==> config.mk <==
export PLATFORM = ihp-sg13g2
export DESIGN_NAME = boa_stage_mem_flat
export DESIGN_NICKNAME = d
export VERILOG_FILES = /design/src/rtl/boa_stage_mem_if.sv /design/src/rtl/boa_stage_mem.sv /design/src/flat_wrapper.sv
export SDC_FILE = /design/constraint.sdc
export NUM_CORES = 1
export LEC_CHECK = 0
export BUFFER_PORTS_ARGS = -buffer_cell sg13g2_buf_4
export CAP_MARGIN = 10
export CORE_MARGIN = 20
export CORE_UTILIZATION = 56
export CTS_CLUSTER_SIZE = 7
export DETAILED_ROUTE_END_ITERATION = 10
export GPL_TIMING_DRIVEN = 0
export PLACE_DENSITY = 0.95
export SKIP_CTS_REPAIR_TIMING = 1
export SKIP_LAST_GASP = 1
export SLEW_MARGIN = 5
export SYNTH_ARGS = -nofsm -noshare
export SYNTH_HDL_FRONTEND = slang
export SYNTH_SLANG_ARGS = --single-unit
==> constraint.sdc <==
create_clock -name clk -period 2 [get_ports clk]
set_clock_uncertainty 0.05 [all_clocks]
set_input_delay 0.2 -clock clk [delete_from_list [all_inputs] [get_ports clk]]
set_output_delay 0.2 -clock clk [all_outputs]
set_load 0.02 [all_outputs]
==> src/rtl/boa_stage_mem_if.sv <==
// Single-port data bus between the MEM stage (master) and data memory (slave).
// One access per cycle; an access completes in a cycle with bus_ready high.
interface boa_stage_mem_if;
  logic        bus_re;
  logic [3:0]  bus_we;
  logic [31:2] bus_addr;
  logic [31:0] bus_wdata;
  logic [31:0] bus_rdata;
  logic        bus_ready;

  modport master (
    output bus_re,
    output bus_we,
    output bus_addr,
    output bus_wdata,
    input  bus_rdata,
    input  bus_ready
  );

  modport slave (
    input  bus_re,
    input  bus_we,
    input  bus_addr,
    input  bus_wdata,
    output bus_rdata,
    output bus_ready
  );
endinterface

==> src/rtl/boa_stage_mem.sv <==
// Boa32 MEM stage: holds the EX/MEM barrier, performs loads/stores on the data bus,
// aligns load data and raises access traps before handing results to writeback.
module boa_stage_mem (
  input  logic                  clk,
  input  logic                  rst,
  input  logic                  clear,

  input  logic                  d_valid,
  input  logic [31:1]           d_pc,
  input  logic [31:0]           d_insn,
  input  logic                  d_use_rd,
  input  logic [31:0]           d_rs1_val,
  input  logic [31:0]           d_rs2_val,
  input  logic                  d_trap,
  input  logic [3:0]            d_cause,

  output logic                  q_valid,
  output logic [31:1]           q_pc,
  output logic [31:0]           q_insn,
  output logic                  q_use_rd,
  output logic [31:0]           q_rd_val,
  output logic                  q_trap,
  output logic [3:0]            q_cause,

  boa_stage_mem_if.master       bus,

  input  logic                  fw_stall_mem,
  output logic                  fw_rd,
  output logic                  stall_req
);

  localparam logic [4:0] OpLoad  = 5'b00000;
  localparam logic [4:0] OpStore = 5'b01000;

  typedef enum logic [0:0] {StIdle, StDone} state_e;

  state_e      state_q, state_d;
  logic        valid_q, use_rd_q, trap_q;
  logic [31:1] pc_q;
  logic [31:0] insn_q, rs1_val_q, rs2_val_q, hold_q;
  logic [3:0]  cause_q;
  logic        hold_en;

  logic        is_load, is_store, is_mem;
  logic [2:0]  funct3;
  logic [1:0]  size;
  logic [31:0] addr;
  logic        misaligned, illegal, trap_any, req;
  logic [3:0]  we_mask;
  logic [31:0] wdata;
  logic [31:0] ld_src, ld_data;
  logic [7:0]  ld_byte;
  logic [15:0] ld_half;

  always_ff @(posedge clk) begin
    if (rst) begin
      state_q   <= StIdle;
      valid_q   <= 1'b0;
      trap_q    <= 1'b0;
      pc_q      <= '0;
      insn_q    <= '0;
      use_rd_q  <= 1'b0;
      rs1_val_q <= '0;
      rs2_val_q <= '0;
      cause_q   <= '0;
      hold_q    <= '0;
    end else begin
      state_q <= state_d;
      if (!fw_stall_mem) begin
        valid_q   <= d_valid;
        pc_q      <= d_pc;
        insn_q    <= d_insn;
        use_rd_q  <= d_use_rd;
        rs1_val_q <= d_rs1_val;
        rs2_val_q <= d_rs2_val;
        trap_q    <= d_trap;
        cause_q   <= d_cause;
      end
      if (hold_en) begin
        hold_q <= bus.bus_rdata;
      end
    end
  end

  always_comb begin
    is_load    = insn_q[6:2] == OpLoad;
    is_store   = insn_q[6:2] == OpStore;
    is_mem     = is_load || is_store;
    funct3     = insn_q[14:12];
    size       = insn_q[13:12];
    addr       = rs1_val_q;
    misaligned = is_mem && (((size == 2'b10) && (addr[1:0] != 2'b00)) ||
                            ((size == 2'b01) && addr[0]));
    illegal    = (is_load && ((funct3 == 3'b011) || (funct3 == 3'b110) || (funct3 == 3'b111))) ||
                 (is_store && funct3[2]);
    trap_any   = trap_q || illegal || misaligned;
    req        = valid_q && is_mem && !trap_any && !clear && (state_q == StIdle);
  end

  always_comb begin
    we_mask = 4'b1111;
    wdata   = rs2_val_q;
    case (size)
      2'b00: begin
        we_mask = 4'b0001 << addr[1:0];
        wdata   = {4{rs2_val_q[7:0]}};
      end
      2'b01: begin
        we_mask = 4'b0011 << addr[1:0];
        wdata   = {2{rs2_val_q[15:0]}};
      end
      default: ;
    endcase
  end

  // Once the access has completed under a stall, the hold register stands in for the bus.
  always_comb begin
    ld_src  = (state_q == StDone) ? hold_q : bus.bus_rdata;
    ld_byte = ld_src[{addr[1:0], 3'b000} +: 8];
    ld_half = addr[1] ? ld_src[31:16] : ld_src[15:0];
    case (funct3)
      3'b000:  ld_data = {{24{ld_byte[7]}}, ld_byte};
      3'b001:  ld_data = {{16{ld_half[15]}}, ld_half};
      3'b100:  ld_data = {24'h000000, ld_byte};
      3'b101:  ld_data = {16'h0000, ld_half};
      default: ld_data = ld_src;
    endcase
  end

  always_comb begin
    state_d = state_q;
    hold_en = 1'b0;
    unique case (state_q)
      StIdle: begin
        if (req && bus.bus_ready && fw_stall_mem) begin
          state_d = StDone;
          hold_en = 1'b1;
        end
      end
      StDone: begin
        if (clear || !fw_stall_mem) begin
          state_d = StIdle;
        end
      end
      default: state_d = StIdle;
    endcase
  end

  always_comb begin
    bus.bus_re    = req && is_load;
    bus.bus_we    = (req && is_store) ? we_mask : 4'b0000;
    bus.bus_addr  = addr[31:2];
    bus.bus_wdata = wdata;

    stall_req = req && !bus.bus_ready;

    q_valid  = valid_q && !clear && !stall_req;
    q_pc     = pc_q;
    q_insn   = insn_q;
    q_use_rd = use_rd_q;
    q_rd_val = is_load ? ld_data : rs1_val_q;
    q_trap   = !clear && valid_q && trap_any;
    if (trap_q) begin
      q_cause = cause_q;
    end else if (illegal) begin
      q_cause = 4'd2;
    end else if (misaligned) begin
      q_cause = is_load ? 4'd4 : 4'd6;
    end else begin
      q_cause = cause_q;
    end

    fw_rd = valid_q && use_rd_q && !is_store &&
            (!is_load || bus.bus_ready || (state_q == StDone));
  end

endmodule

==> src/flat_wrapper.sv <==
// flat-port wrapper written by rule: the top's interface ports become plain ports
module boa_stage_mem_flat 
  (clk, rst, clear, d_valid, d_pc, d_insn, d_use_rd, d_rs1_val, d_rs2_val, d_trap, d_cause, q_valid, q_pc, q_insn, q_use_rd, q_rd_val, q_trap, q_cause, fw_stall_mem, fw_rd, stall_req, bus_bus_re, bus_bus_we, bus_bus_addr, bus_bus_wdata, bus_bus_rdata, bus_bus_ready);
  boa_stage_mem_if bus_i ();
  input  logic clk;
  input  logic rst;
  input  logic clear;
  input  logic d_valid;
  input  logic [31:1] d_pc;
  input  logic [31:0] d_insn;
  input  logic d_use_rd;
  input  logic [31:0] d_rs1_val;
  input  logic [31:0] d_rs2_val;
  input  logic d_trap;
  input  logic [3:0] d_cause;
  output logic q_valid;
  output logic [31:1] q_pc;
  output logic [31:0] q_insn;
  output logic q_use_rd;
  output logic [31:0] q_rd_val;
  output logic q_trap;
  output logic [3:0] q_cause;
  input  logic fw_stall_mem;
  output logic fw_rd;
  output logic stall_req;
  output wire logic [$bits(bus_i.bus_re)-1:0] bus_bus_re;
  output wire logic [$bits(bus_i.bus_we)-1:0] bus_bus_we;
  output wire logic [$bits(bus_i.bus_addr)-1:0] bus_bus_addr;
  output wire logic [$bits(bus_i.bus_wdata)-1:0] bus_bus_wdata;
  input wire logic [$bits(bus_i.bus_rdata)-1:0] bus_bus_rdata;
  input wire logic [$bits(bus_i.bus_ready)-1:0] bus_bus_ready;
  assign bus_bus_re = bus_i.bus_re;
  assign bus_bus_we = bus_i.bus_we;
  assign bus_bus_addr = bus_i.bus_addr;
  assign bus_bus_wdata = bus_i.bus_wdata;
  assign bus_i.bus_rdata = bus_bus_rdata;
  assign bus_i.bus_ready = bus_bus_ready;
  boa_stage_mem u_core (.clk(clk), .rst(rst), .clear(clear), .d_valid(d_valid), .d_pc(d_pc), .d_insn(d_insn), .d_use_rd(d_use_rd), .d_rs1_val(d_rs1_val), .d_rs2_val(d_rs2_val), .d_trap(d_trap), .d_cause(d_cause), .q_valid(q_valid), .q_pc(q_pc), .q_insn(q_insn), .q_use_rd(q_use_rd), .q_rd_val(q_rd_val), .q_trap(q_trap), .q_cause(q_cause), .bus(bus_i), .fw_stall_mem(fw_stall_mem), .fw_rd(fw_rd), .stall_req(stall_req));
endmodule
-- Yosys cells after proc, flatten, opt, wreduce, memory -nomap -nowiden
Cells that the tools add are included.
- eq/ne operators: 9
- shifts and indexed selects: 3
- mux-type cells: 15
- bitwise gates (word level): 1
- reductions and logical operators: 41
- operator list (cell ; number):
    one-hot mux 32 bit (4 select lines) ; 1
    2-to-1 mux 32 bit ; 2
    one-hot mux 32 bit (2 select lines) ; 1
    variable part select 32 x 6 -> 8 bit ; 1
    logical AND 1 bit ; 20
    2-to-1 mux 16 bit ; 1
    2-to-1 mux 4 bit ; 4
    == test 3 bit, second input constant ; 4
    logical OR 1 bit ; 10
    one-hot mux 4 bit (2 select lines) ; 1
    logical NOT 1 bit ; 7
    == test 5 x 4 -> 1 bit, second input constant ; 1
    logical NOT 5 bit ; 1
    << shifter 1 x 2 -> 4 bit, first input constant ; 1
    << shifter 2 x 2 -> 4 bit, first input constant ; 1
    == test 3 x 1 -> 1 bit, second input constant ; 1
    == test 3 x 2 -> 1 bit, second input constant ; 1
    logical NOT 3 bit ; 1
    2-to-1 mux 1 bit ; 3
    == test 2 x 1 -> 1 bit, second input constant ; 1
    == test 2 bit, second input constant ; 1
    logical NOT 2 bit ; 1
    2-to-1 mux 2 bit ; 1
    one-hot mux 1 bit (2 select lines) ; 1
    2 further kinds ; 2
- register bits: 167
- bits of input ports: 171
- output and inout port bits: 171

-- Logic depth before layout (Yosys ltp)
Gate-level depths: netlist of run 1.
- depth in word-level cells: 15
- mapped depth: 8
- depth with buffers taken out: 4

-- Worst setup path after synthesis of run 1
Ideal clock, no wire load.
- path type: register to output
- from: reg u_core.insn_q[2] (netlist: u_core.q_insn[2])
- to: out bus_bus_we[0]
- arrival time: 1097 ps
- required time: 1750 ps
- slack: 653 ps
- stages on the path, launching flop included: 6
- cells stage by stage: dfrbpq_1 -> or4_1 -> buf_2 -> nor4_2 -> nand4_1 -> a21oi_1
- cells in the longest elaborated chain, start to end: 11
- elaborated cells between the ends (all ways): 16
- classes of those cells: eq/ne: 1; mux: 1; reduce/logical: 14
- RTL lines (item ; RTL line ; RTL):
    from (decl) ; boa_stage_mem.sv:40 ; logic [31:0] insn_q, rs1_val_q, rs2_val_q, hold_q;
    from (signal assigned) ; boa_stage_mem.sv:72 ; insn_q <= d_insn;
    == test 5 x 4 -> 1 bit / logical NOT 5 bit (equally long branches) ; boa_stage_mem.sv:87, boa_stage_mem.sv:86 ;
    logical AND 1 bit (on tied branches) ; boa_stage_mem.sv:95, boa_stage_mem.sv:94 ;
    logical OR 1 bit ; boa_stage_mem.sv:94 ; illegal = (is_load && ((funct3 == 3'b011) || (funct3 == 3'b110) || (funct3 == 3'b111))) ||
    logical OR 1 bit (2 in series) ; boa_stage_mem.sv:96 ; trap_any = trap_q || illegal || misaligned;
    logical NOT 1 bit ; boa_stage_mem.sv:97 ; req = valid_q && is_mem && !trap_any && !clear && (state_q == StIdle);
    logical AND 1 bit (3 in series) ; boa_stage_mem.sv:97 ;
    logical AND 1 bit * ; boa_stage_mem.sv:151 ; bus.bus_we = (req && is_store) ? we_mask : 4'b0000;
    2-to-1 mux 4 bit * ; boa_stage_mem.sv:151 ;
    to (decl) ; flat_wrapper.sv:27 ; output wire logic [$bits(bus_i.bus_we)-1:0] bus_bus_we;
Every way passes the cells marked *; elsewhere a longest branch is shown, timed or not.

-- Worst setup path after layout of run 1
- from: reg u_core.insn_q[5] (netlist: u_core.q_insn[5])
- to: out q_rd_val[15]
- cells in the longest elaborated chain, start to end: 2
- RTL lines (item ; RTL line ; RTL):
    logical NOT 5 bit ; boa_stage_mem.sv:86 ; is_load = insn_q[6:2] == OpLoad;
    2-to-1 mux 32 bit ; boa_stage_mem.sv:161 ; q_rd_val = is_load ? ld_data : rs1_val_q;
    to (decl) ; flat_wrapper.sv:20 ; output logic [31:0] q_rd_val;
Every way passes these cells.

==> results.md, run 1 <==
Detailed routing:
- The final layout contains routed wiring with a total length of ~75 mm.
- The length of routed wiring on Metal2 is 32.1 mm.
- For this block, the initial DRC count from the detailed router was around 1500.
- Summing over every cut layer, the via total after detailed routing is 12700.
- In the detailed route, the total length drawn on Metal4 is 13.9 mm.
- The routed length on Metal3 is ~29 mm.
- After detailed routing, the average wire length per cell comes to 40.5 µm.
- The number of iterations in the first detailed-routing pass is 5.
- The number of antenna-violating nets in the routed design is 0.
- The average via count per standard cell is between 6 and 7.
- Signal routing reaches up to Metal5.
- In the routed design, unresolved DRC markers number 0.

Place:
- Counting tap cells, the placed design contains a total of 1649 instances.
- The detailed placement HPWL is 43.1 mm.
- The final RePlAce weighted congestion is 0.620.
- In this run the tool buffered the top-level ports with between 300 and 400 buffer cells.

Yosys:
- By count the netlist is led by nand2_1, dfrbpq_1, a21oi_1.
- For this run, the number of Yosys warnings is 1.
- The share of the Yosys chip area taken by registers is 0.489.
- The area share of xor/xnor cells in the synthesized design is 0.
- The cell type with the highest aggregate area in the netlist is dfrbpq_1.
- The dominant combinational cell family by area after synthesis is simple AND/OR/NAND/NOR gates.
- The synthesized design contains between 150 and 200 register bits.
- Yosys attributes the largest share of cell area to dfrbpq_1, nand2_1, mux2_1, a21oi_1, buf_1.
- Of the post-synthesis cell area, the dominant cell type holds 0.489.
- Synthesis produced a netlist whose cell count is between 1000 and 1500.
- The compound-cell area share of the yosys netlist is 0.119.
- nand2_1 is the most common cell in the netlist.
- Averaged over all synthesized cells, the footprint is ~16 µm².
- The netlist area before placement is ~17000 µm².
- The multiplexer share of the synthesized area is 0.0946.
- The predominant post-synthesis flop cell is dfrbpq_1.
- The simple-gate area share of the yosys netlist is 0.220.
- Counting distinct cell types in the post-synthesis netlist gives 34.

Global routing:
- The total grt overflow is 0.
- The initial antenna violation count came to 0.
- The global router's overall resource usage is 0.167.
- The global-route wire length before repair is 82.4 mm.
- The largest net degree at the start of global routing is 17.
- The via count of the first global-routing pass is just over 10000.

Floorplan:
- Measured along the y axis, the die boundary spans 213 µm.
- The die is between 200 and 250 µm wide.
- For this floorplan the total number of well-tap instances is 0.
- The die covers between 40000 and 50000 µm².
- Row generation in the floorplan step produced 45 rows.
- In this run the standard cell core region covers about 29000 µm².
- For this configuration, the core starts out at a cell density of 0.571.
- The boundary pin count is about 340.

Timing:
- The number of max-fanout violations in the final report is 1.
- The maximum achievable frequency is ~480 MHz.
- The post-route worst setup slack is -0.103 ns.
- The post-route clock period utilization is 1.05.
- For the pin with the worst max-slew slack, the measured transition is between 0.3 and 0.4 ns.
- The final-report max-slew violation count was 0.
- The count of endpoints failing hold in the final timing report came to 0.
- The normalized max-slew margin is 0.854.
- Counting I/O delays and the setup requirement, the final critical path takes 2.10 ns.
- Setup violations remaining at the end of the flow were counted as 10.

Clock network:
- Counting along the longest clock path gives a buffer depth of 3.
- The clock net in this run drives a total of 167 sinks.
- The clock root buffer is buf_8.
- For the worst-skew pair, the clock arrives at the later sink with an insertion delay of 0.38 ns.
- In this run, CTS created clock tree buffers numbering 49.
- TritonCTS built the clock tree.
- The number of H-tree levels is 5.
- Clock-pin slew was measured on the worst setup and hold paths at approximately 0.03 ns.

Worst setup path:
- The required arrival time at the worst endpoint is 1.75 ns.
- The top fanout value on the critical path is 8.
- The kind of critical path is reg2out.
- For the worst setup path, the data arrival time is around 1.9 ns.
- STA classifies the critical path startpoint as a register.
- STA classifies the critical path endpoint as a primary output.

Power:
- The share of total power dissipated in combinational logic is 0.165.
- Summed over all cells, the static leakage comes to 472 nW.
- The switching share of total power is 0.223.
- The share of total power dissipated in sequential elements is 0.472.
- In this run the power spent charging and discharging nets is between 2 and 2.5 mW.
- The internal portion of the total power is 7.87 mW.
- The share of total power dissipated in the clock network is 0.363.
- After layout, the design draws a total of a little over 10 mW.
- The maximum vdd ir drop is between 7000 and 8000 µV.
- Dividing total power by cell area gives a power density of approximately 370 nW/µm².

Status:
- The checks that failed: fanout limit, setup timing.
- The run finished, with violations left.

Finish:
- Relative to the synthesized area, the layout overhead comes to 63.8%.
- The fraction of layout cells with a size suffix above 1 is 0.244.
- The number of nets in the finished design is 2019.
- For this run, the share of the core covered by cells in the final layout is 0.935.
- The finished layout holds 1853 standard cells, fillers aside.
- 0 antenna diodes ended up in the layout.

Run:
- Max-cap violations in this run came to 0.

Min path:
- The class of the worst hold path is in2reg.
## area by class of cell
cell class | count | area (µm²)
flip-flops and latches | 167 | 8190
fillers | 553 | 1900
tie cells | 167 | 1210
repair buffers | 565 | 7860
plain buffers | 128 | 1210
inverters | 18 | 111
clock buffers | 49 | 1500
multi-input cells | 752 | 7280
clock inverters | 7 | 38.1
## cell usage in the layout (no fill, tap or decap), drive strengths merged
master,instances
nand3b,1
nand2,295
mux2,81
nor3,3
nand2b,8
or2,6
mux4,3
or4,2
buf,610
a21o,2
inv,25
a22oi,12
tiehi,167
nor2b,70
nand4,4
dlygate4sd3,132
o21ai,27
a221oi,15
a21oi,152
nand3,38
nor4,4
and2,13
dfrbpq,167
and4,1
nor2,15
## power groups by stage
| stage | combinational (mW) | clock [mW] | sequential [mW] |
|---|---|---|---|
| CTS | 1.33 | 3.57 | 4.76 |
| detailed placement | 1.31 | 0 | 4.79 |
| floorplan | 0.571 | 0 | 4.80 |
| global placement | 1.23 | 0 | 4.78 |
| global route | 1.74 | 3.76 | 4.78 |
| finish | 1.68 | 3.67 | 4.78 |
## cells by family (layout without fill, tap and decap cells)
kind of cell           Yosys count  count (layout)
AOI/OAI and AO/OA              208             208
buffers and inverters          146             767
DFF                            167             167
muxes                           84              84
other                            1             167
and+or+nand+nor                460             460
## worst paths after layout
check | slack [ns] | start | cells past startpoint | to
worst min-delay path | 0.03 | d_pc[4] | 3 | u_core.q_pc[4]$_SDFFE_PP0N_
worst min register to register | 0.26 | u_core.q_insn[21]$_SDFFE_PP0N_ | 2 | u_core.q_insn[21]$_SDFFE_PP0N_
worst max-delay path | -0.10 | u_core.q_insn[5]$_SDFFE_PP0N_ | 9 | q_rd_val[15]
worst max register to register | 0 | u_core.q_insn[12]$_SDFFE_PP0N_ | 11 | u_core.hold_q[9]$_SDFFE_PP0P_
## routing by layer
| metal | GRT usage | vias up |
|---|---|---|
| Metal2 | 0.423 | 5977 |
| Metal3 | 0.245 | 1558 |
| Metal5 | 0.000386 | - |
| Metal4 | 0.0203 | 71 |
| Metal1 | - | 5076 |
## critical path: stages, from the launching register on
cell	delay, ns
dfrbpq_1	0.23
buf_4	0.17
inv_1	0.12
nand2_1	0.07
buf_2	0.12
buf_4	0.12
buf_2	0.14
a221oi_1	0.07
o21ai_1	0.25
buf_4	0.18
## registers in the layout, indices dropped and copies added (netlist names)
register / count
u_core.q_use_rd: 1
u_core.hold_q: 32
u_core.valid_q: 1
u_core.q_pc: 31
u_core.addr: 32
u_core.state_q: 1
u_core.q_insn: 32
u_core.cause_q: 4
u_core.rs2_val_q: 32
u_core.trap_q: 1
## metrics by stage
step	setup TNS, ns	instance area (µm²)	setup WS (ns)	hold WS (ns)
after floorplan	0	17900	0.653	0.227
after global placement	0	22900	0.417	0.239
after detailed placement	0	23400	0.0468	0.241
after CTS	-6.94	25000	-0.352	-0.0667
after global routing	-3.88	27400	-0.201	-0.00499
final	-0.213	27400	-0.103	0.0265
Power figures use the tool's default switching activity.
==> run 2, diff against run 1 <==
--- a/config.mk
+++ b/config.mk
@@ -12,6 +12,7 @@
 export CTS_CLUSTER_SIZE = 7
 export DETAILED_ROUTE_END_ITERATION = 10
 export GPL_TIMING_DRIVEN = 0
+export MAX_ROUTING_LAYER = Metal4
 export PLACE_DENSITY = 0.95
 export SKIP_CTS_REPAIR_TIMING = 1
 export SKIP_LAST_GASP = 1
==> run 2 against run 1 <==
The flow still finishes with violations (fanout limit, setup timing). Non-clock buffer count unchanged. Power up 0.16%. Cell count unchanged. Die area unchanged. Global-route usage up 6.5 points. Sequential cell count unchanged. Utilization unchanged. Worst setup slack worse by 0.010 ns. Largest power group unchanged. Highest routed layer is now Metal4.
==> results.md, run 2 (same netlist as run 1, synthesis figures left out) <==
Worst setup path:
- The data arrival time at the worst-slack endpoint is 1.86 ns (about the same).
- STA classifies the critical path endpoint as a primary output.
- The logic depth of the worst register-to-register path came to 11 (unchanged).
- The kind of critical path is reg2out.
- The required arrival time at the worst endpoint is 1.75 ns (about the same).
- The endpoint identified for the worst register-to-register timing path is u_core.hold_q[9]$_SDFFE_PP0P_.
- The element type at the critical path start is a register.
- The worst reg2reg path startpoint is u_core.q_insn[12]$_SDFFE_PP0N_.
- The internal reg-to-reg setup slack is -0.02 ns (-0.02 ns).
- The top fanout value on the critical path is 8 (unchanged).

Detailed routing:
- The average via count per standard cell was 6.88 (+0.54%).
- The average wire per cell in the routed design was 40.8 µm (+0.70%).
- The count of unresolved DRC violations after routing is 0 (unchanged).
- The number of antenna-violating nets in the routed design is 0 (unchanged).
- The number of iterations in the first detailed-routing pass is 5 (unchanged).
- The total length of routed wires came to 75.6 mm (+0.70%).
- The via count is 12800 (+0.54%).
- The DRC violation total after the first TritonRoute iteration is 1641 (+9.7%).

Power:
- The internal power component came to 7.87 mW (about the same).
- The static leakage is 472 nW (unchanged).
- The clock power share was 0.363 (about the same).
- The share of power burned in combinational logic is 0.166 (about the same).
- The switching share of total power is 0.224 (+0.00124).
- The power per unit of standard cell area is 370 nW/µm² (+0.16%).
- The maximum vdd ir drop is 7140 µV (+0.56%).
- The switching power summed over all nets is 2.28 mW (+0.71%).
- The proportion of power drawn by flip-flops and latches is 0.471 (about the same).

Clock network:
- The number of buffers added by the clock tree synthesis step was 49 (unchanged).
- The clock-pin transition on the worst setup and hold timing paths is 0.03 ns (about the same).
- The number of clock sinks seen by CTS came to 167 (unchanged).
- The CTS tree is built.
- The maximum buffer depth of the clock tree is 3 (unchanged).
- The insertion delay of the later-clocked pin in the worst-skew pair was 0.38 ns (about the same).
- The number of H-tree levels came to 5 (unchanged).
- In this run the clock root is driven by a buf_8.

Global routing:
- The via count of the first global-routing pass was 10200 (+0.60%).
- The fraction of Metal3 tracks used by global routing is 0.245 (-0.000457).
- The global router's overall resource usage is 0.231 (+0.0646).
- The Metal4 track demand over resource was 0.0244 (+0.00404).
- The total grt overflow came to 0 (unchanged).
- The Metal2 track demand over resource in global routing is 0.420 (-0.00286).
- The initial antenna violation count is 0 (unchanged).
- The largest net degree at the start of global routing came to 17 (unchanged).
- The global-route wire length before repair came to 82.7 mm (+0.31%).
- The layer with the highest usage after global routing is Metal2.

Finish:
- The count of fill cells added during filler insertion is 553 (unchanged).
- The final core area utilization was 0.935 (unchanged).
- The count of antenna diodes in the layout is 0 (unchanged).
- The library cell used most frequently in the layout, excluding fill and tap cells, is buf_4.
- The fraction of layout cells with a size suffix above 1 is 0.244 (unchanged).
- The number of nets in the finished design is 2019 (unchanged).
- The final standard cell count with taps included and fillers excluded is 1853 (unchanged).
- The final standard cell area without fillers is 27400 µm² (unchanged).
- Leaving out fill and tap cells, the most frequent cells in the layout are buf_4, nand2_1, buf_1, tiehi, dfrbpq_1.
- The area growth from synthesis to final layout is 63.8% (unchanged).

Place:
- The area after detailed placement is 23400 µm² (unchanged).
- The final RePlAce weighted congestion came to 0.780 (+26%).
- The minimum setup slack after placement is 0.0468 ns (unchanged).
- The post-placement cell count is 1649 (unchanged).
- The port buffer count is 339 (unchanged).
- The detailed placement HPWL came to 43.1 mm (unchanged).

Timing:
- The post-route clock period utilization came to 1.06 (+0.00502).
- The slew of the pin with the lowest slew margin is 0.382 ns (+0.0146 ns).
- The worst slack on hold paths came to 0.0312 ns (+0.00476 ns).
- The maximum achievable frequency is 473 MHz (-0.48%).
- The normalized max-slew margin was 0.848 (-0.00582).
- The total setup violations reported at the end of the flow is 19 (+9).
- The count of endpoints failing hold in the final timing report was 0 (unchanged).
- The number of max-fanout violations in the final report is 1 (unchanged).
- The post-route worst setup slack is -0.113 ns (-0.0100 ns).
- The clock period minus worst slack is 2.11 ns (+0.0100 ns).
- The final-report max-slew violation count is 0 (unchanged).

Status:
- The flow ran to the end, but the final reports show violations.
- The final reports fail on fanout limit, setup timing.

Min path:
- In this run the most critical hold path is launched from d_rs2_val[30].
- The worst hold path terminates at u_core.rs2_val_q[30]$_SDFFE_PP0N_.
- The class of the worst hold path is in2reg.
- The worst hold path depth is 3 (unchanged).

Floorplan:
- The floorplan die width is 213 µm (unchanged).
- The boundary pin count was 342 (unchanged).
- The count of inserted tapcells is 0 (unchanged).
- The placeable core region came to 29300 µm² (unchanged).
- The cell row count is 45 (unchanged).
- The starting utilization of the core area is 0.571 (unchanged).
- The floorplan die area is 45300 µm² (unchanged).
- The height of the die is 213 µm (unchanged).

Run:
- The number of max-cap violations came to 0 (unchanged).
[run 2: cell counts in the layout (fill, tap and decap cells not counted)]
No cell type changed its count.
[run 2: power groups by stage]
stage / registers, mW / clock network (mW) / logic (mW)
after floorplan: 4.80 / 0 / 0.571
after global placement: 4.78 / 0 / 1.23
after detailed placement: 4.79 / 0 / 1.31
after CTS: 4.76 / 3.57 / 1.33
after global routing: 4.78 / 3.77 / 1.74
final: 4.78 / 3.68 / 1.68
[run 2: final cells by class]
class / instances / area (µm²) / area share
Clock buffer: 49 / 1500 / 0.0549
Clock inverter: 7 / 38.1 / 0.00139
Inverter: 18 / 111 / 0.00404
Multi-Input combinational cell: 752 / 7280 / 0.266
Sequential cell: 167 / 8190 / 0.299
Timing Repair Buffer: 565 / 7860 / 0.287
Buffer: 128 / 1210 / 0.0443
Tie cell: 167 / 1210 / 0.0442
[run 2: critical path: stages, from the launching register on]
cell and delay [ns]:
dfrbpq_2 0.23, nor4_2 0.30, nand2_1 0.14, buf_2 0.14, buf_4 0.10, buf_2 0.13
a221oi_1 0.14, o21ai_1 0.18, buf_4 0.13
[run 2: how the worst max path moves through the flow]
| stage | from | end | slack, ns |
|---|---|---|---|
| 2_1_floorplan | u_core.q_insn[2]$_SDFFE_PP0N_ | bus_bus_we[0] | 0.65 |
| 3_3_place_gp | u_core.q_insn[2]$_SDFFE_PP0N_ | q_rd_val[0] | 0.42 |
| 3_5_place_dp | fw_stall_mem | u_core.addr[1]$_SDFFE_PP0N_ | 0.05 |
| 4_1_cts | u_core.state_q$_SDFF_PP0_ | q_rd_val[27] | -0.35 |
| 5_1_grt | u_core.q_insn[2]$_SDFFE_PP0N_ | q_rd_val[15] | -0.22 |
| 6_report | u_core.q_insn[2]$_SDFFE_PP0N_ | q_rd_val[15] | -0.11 |
[run 2: metal layers]
layer,wire (µm),vias to the layer above
Metal4,12800,0
Metal2,33400,6099
Metal3,29400,1585
Metal1,-,5066
Metal5,0,-
[run 2: stage by stage]
step	power, mW	setup TNS (ns)
finish	10.1	-0.469
global route	10.3	-3.86
CTS	9.66	-6.94
detailed placement	6.10	0
global placement	6.02	0
floorplan	5.37	0
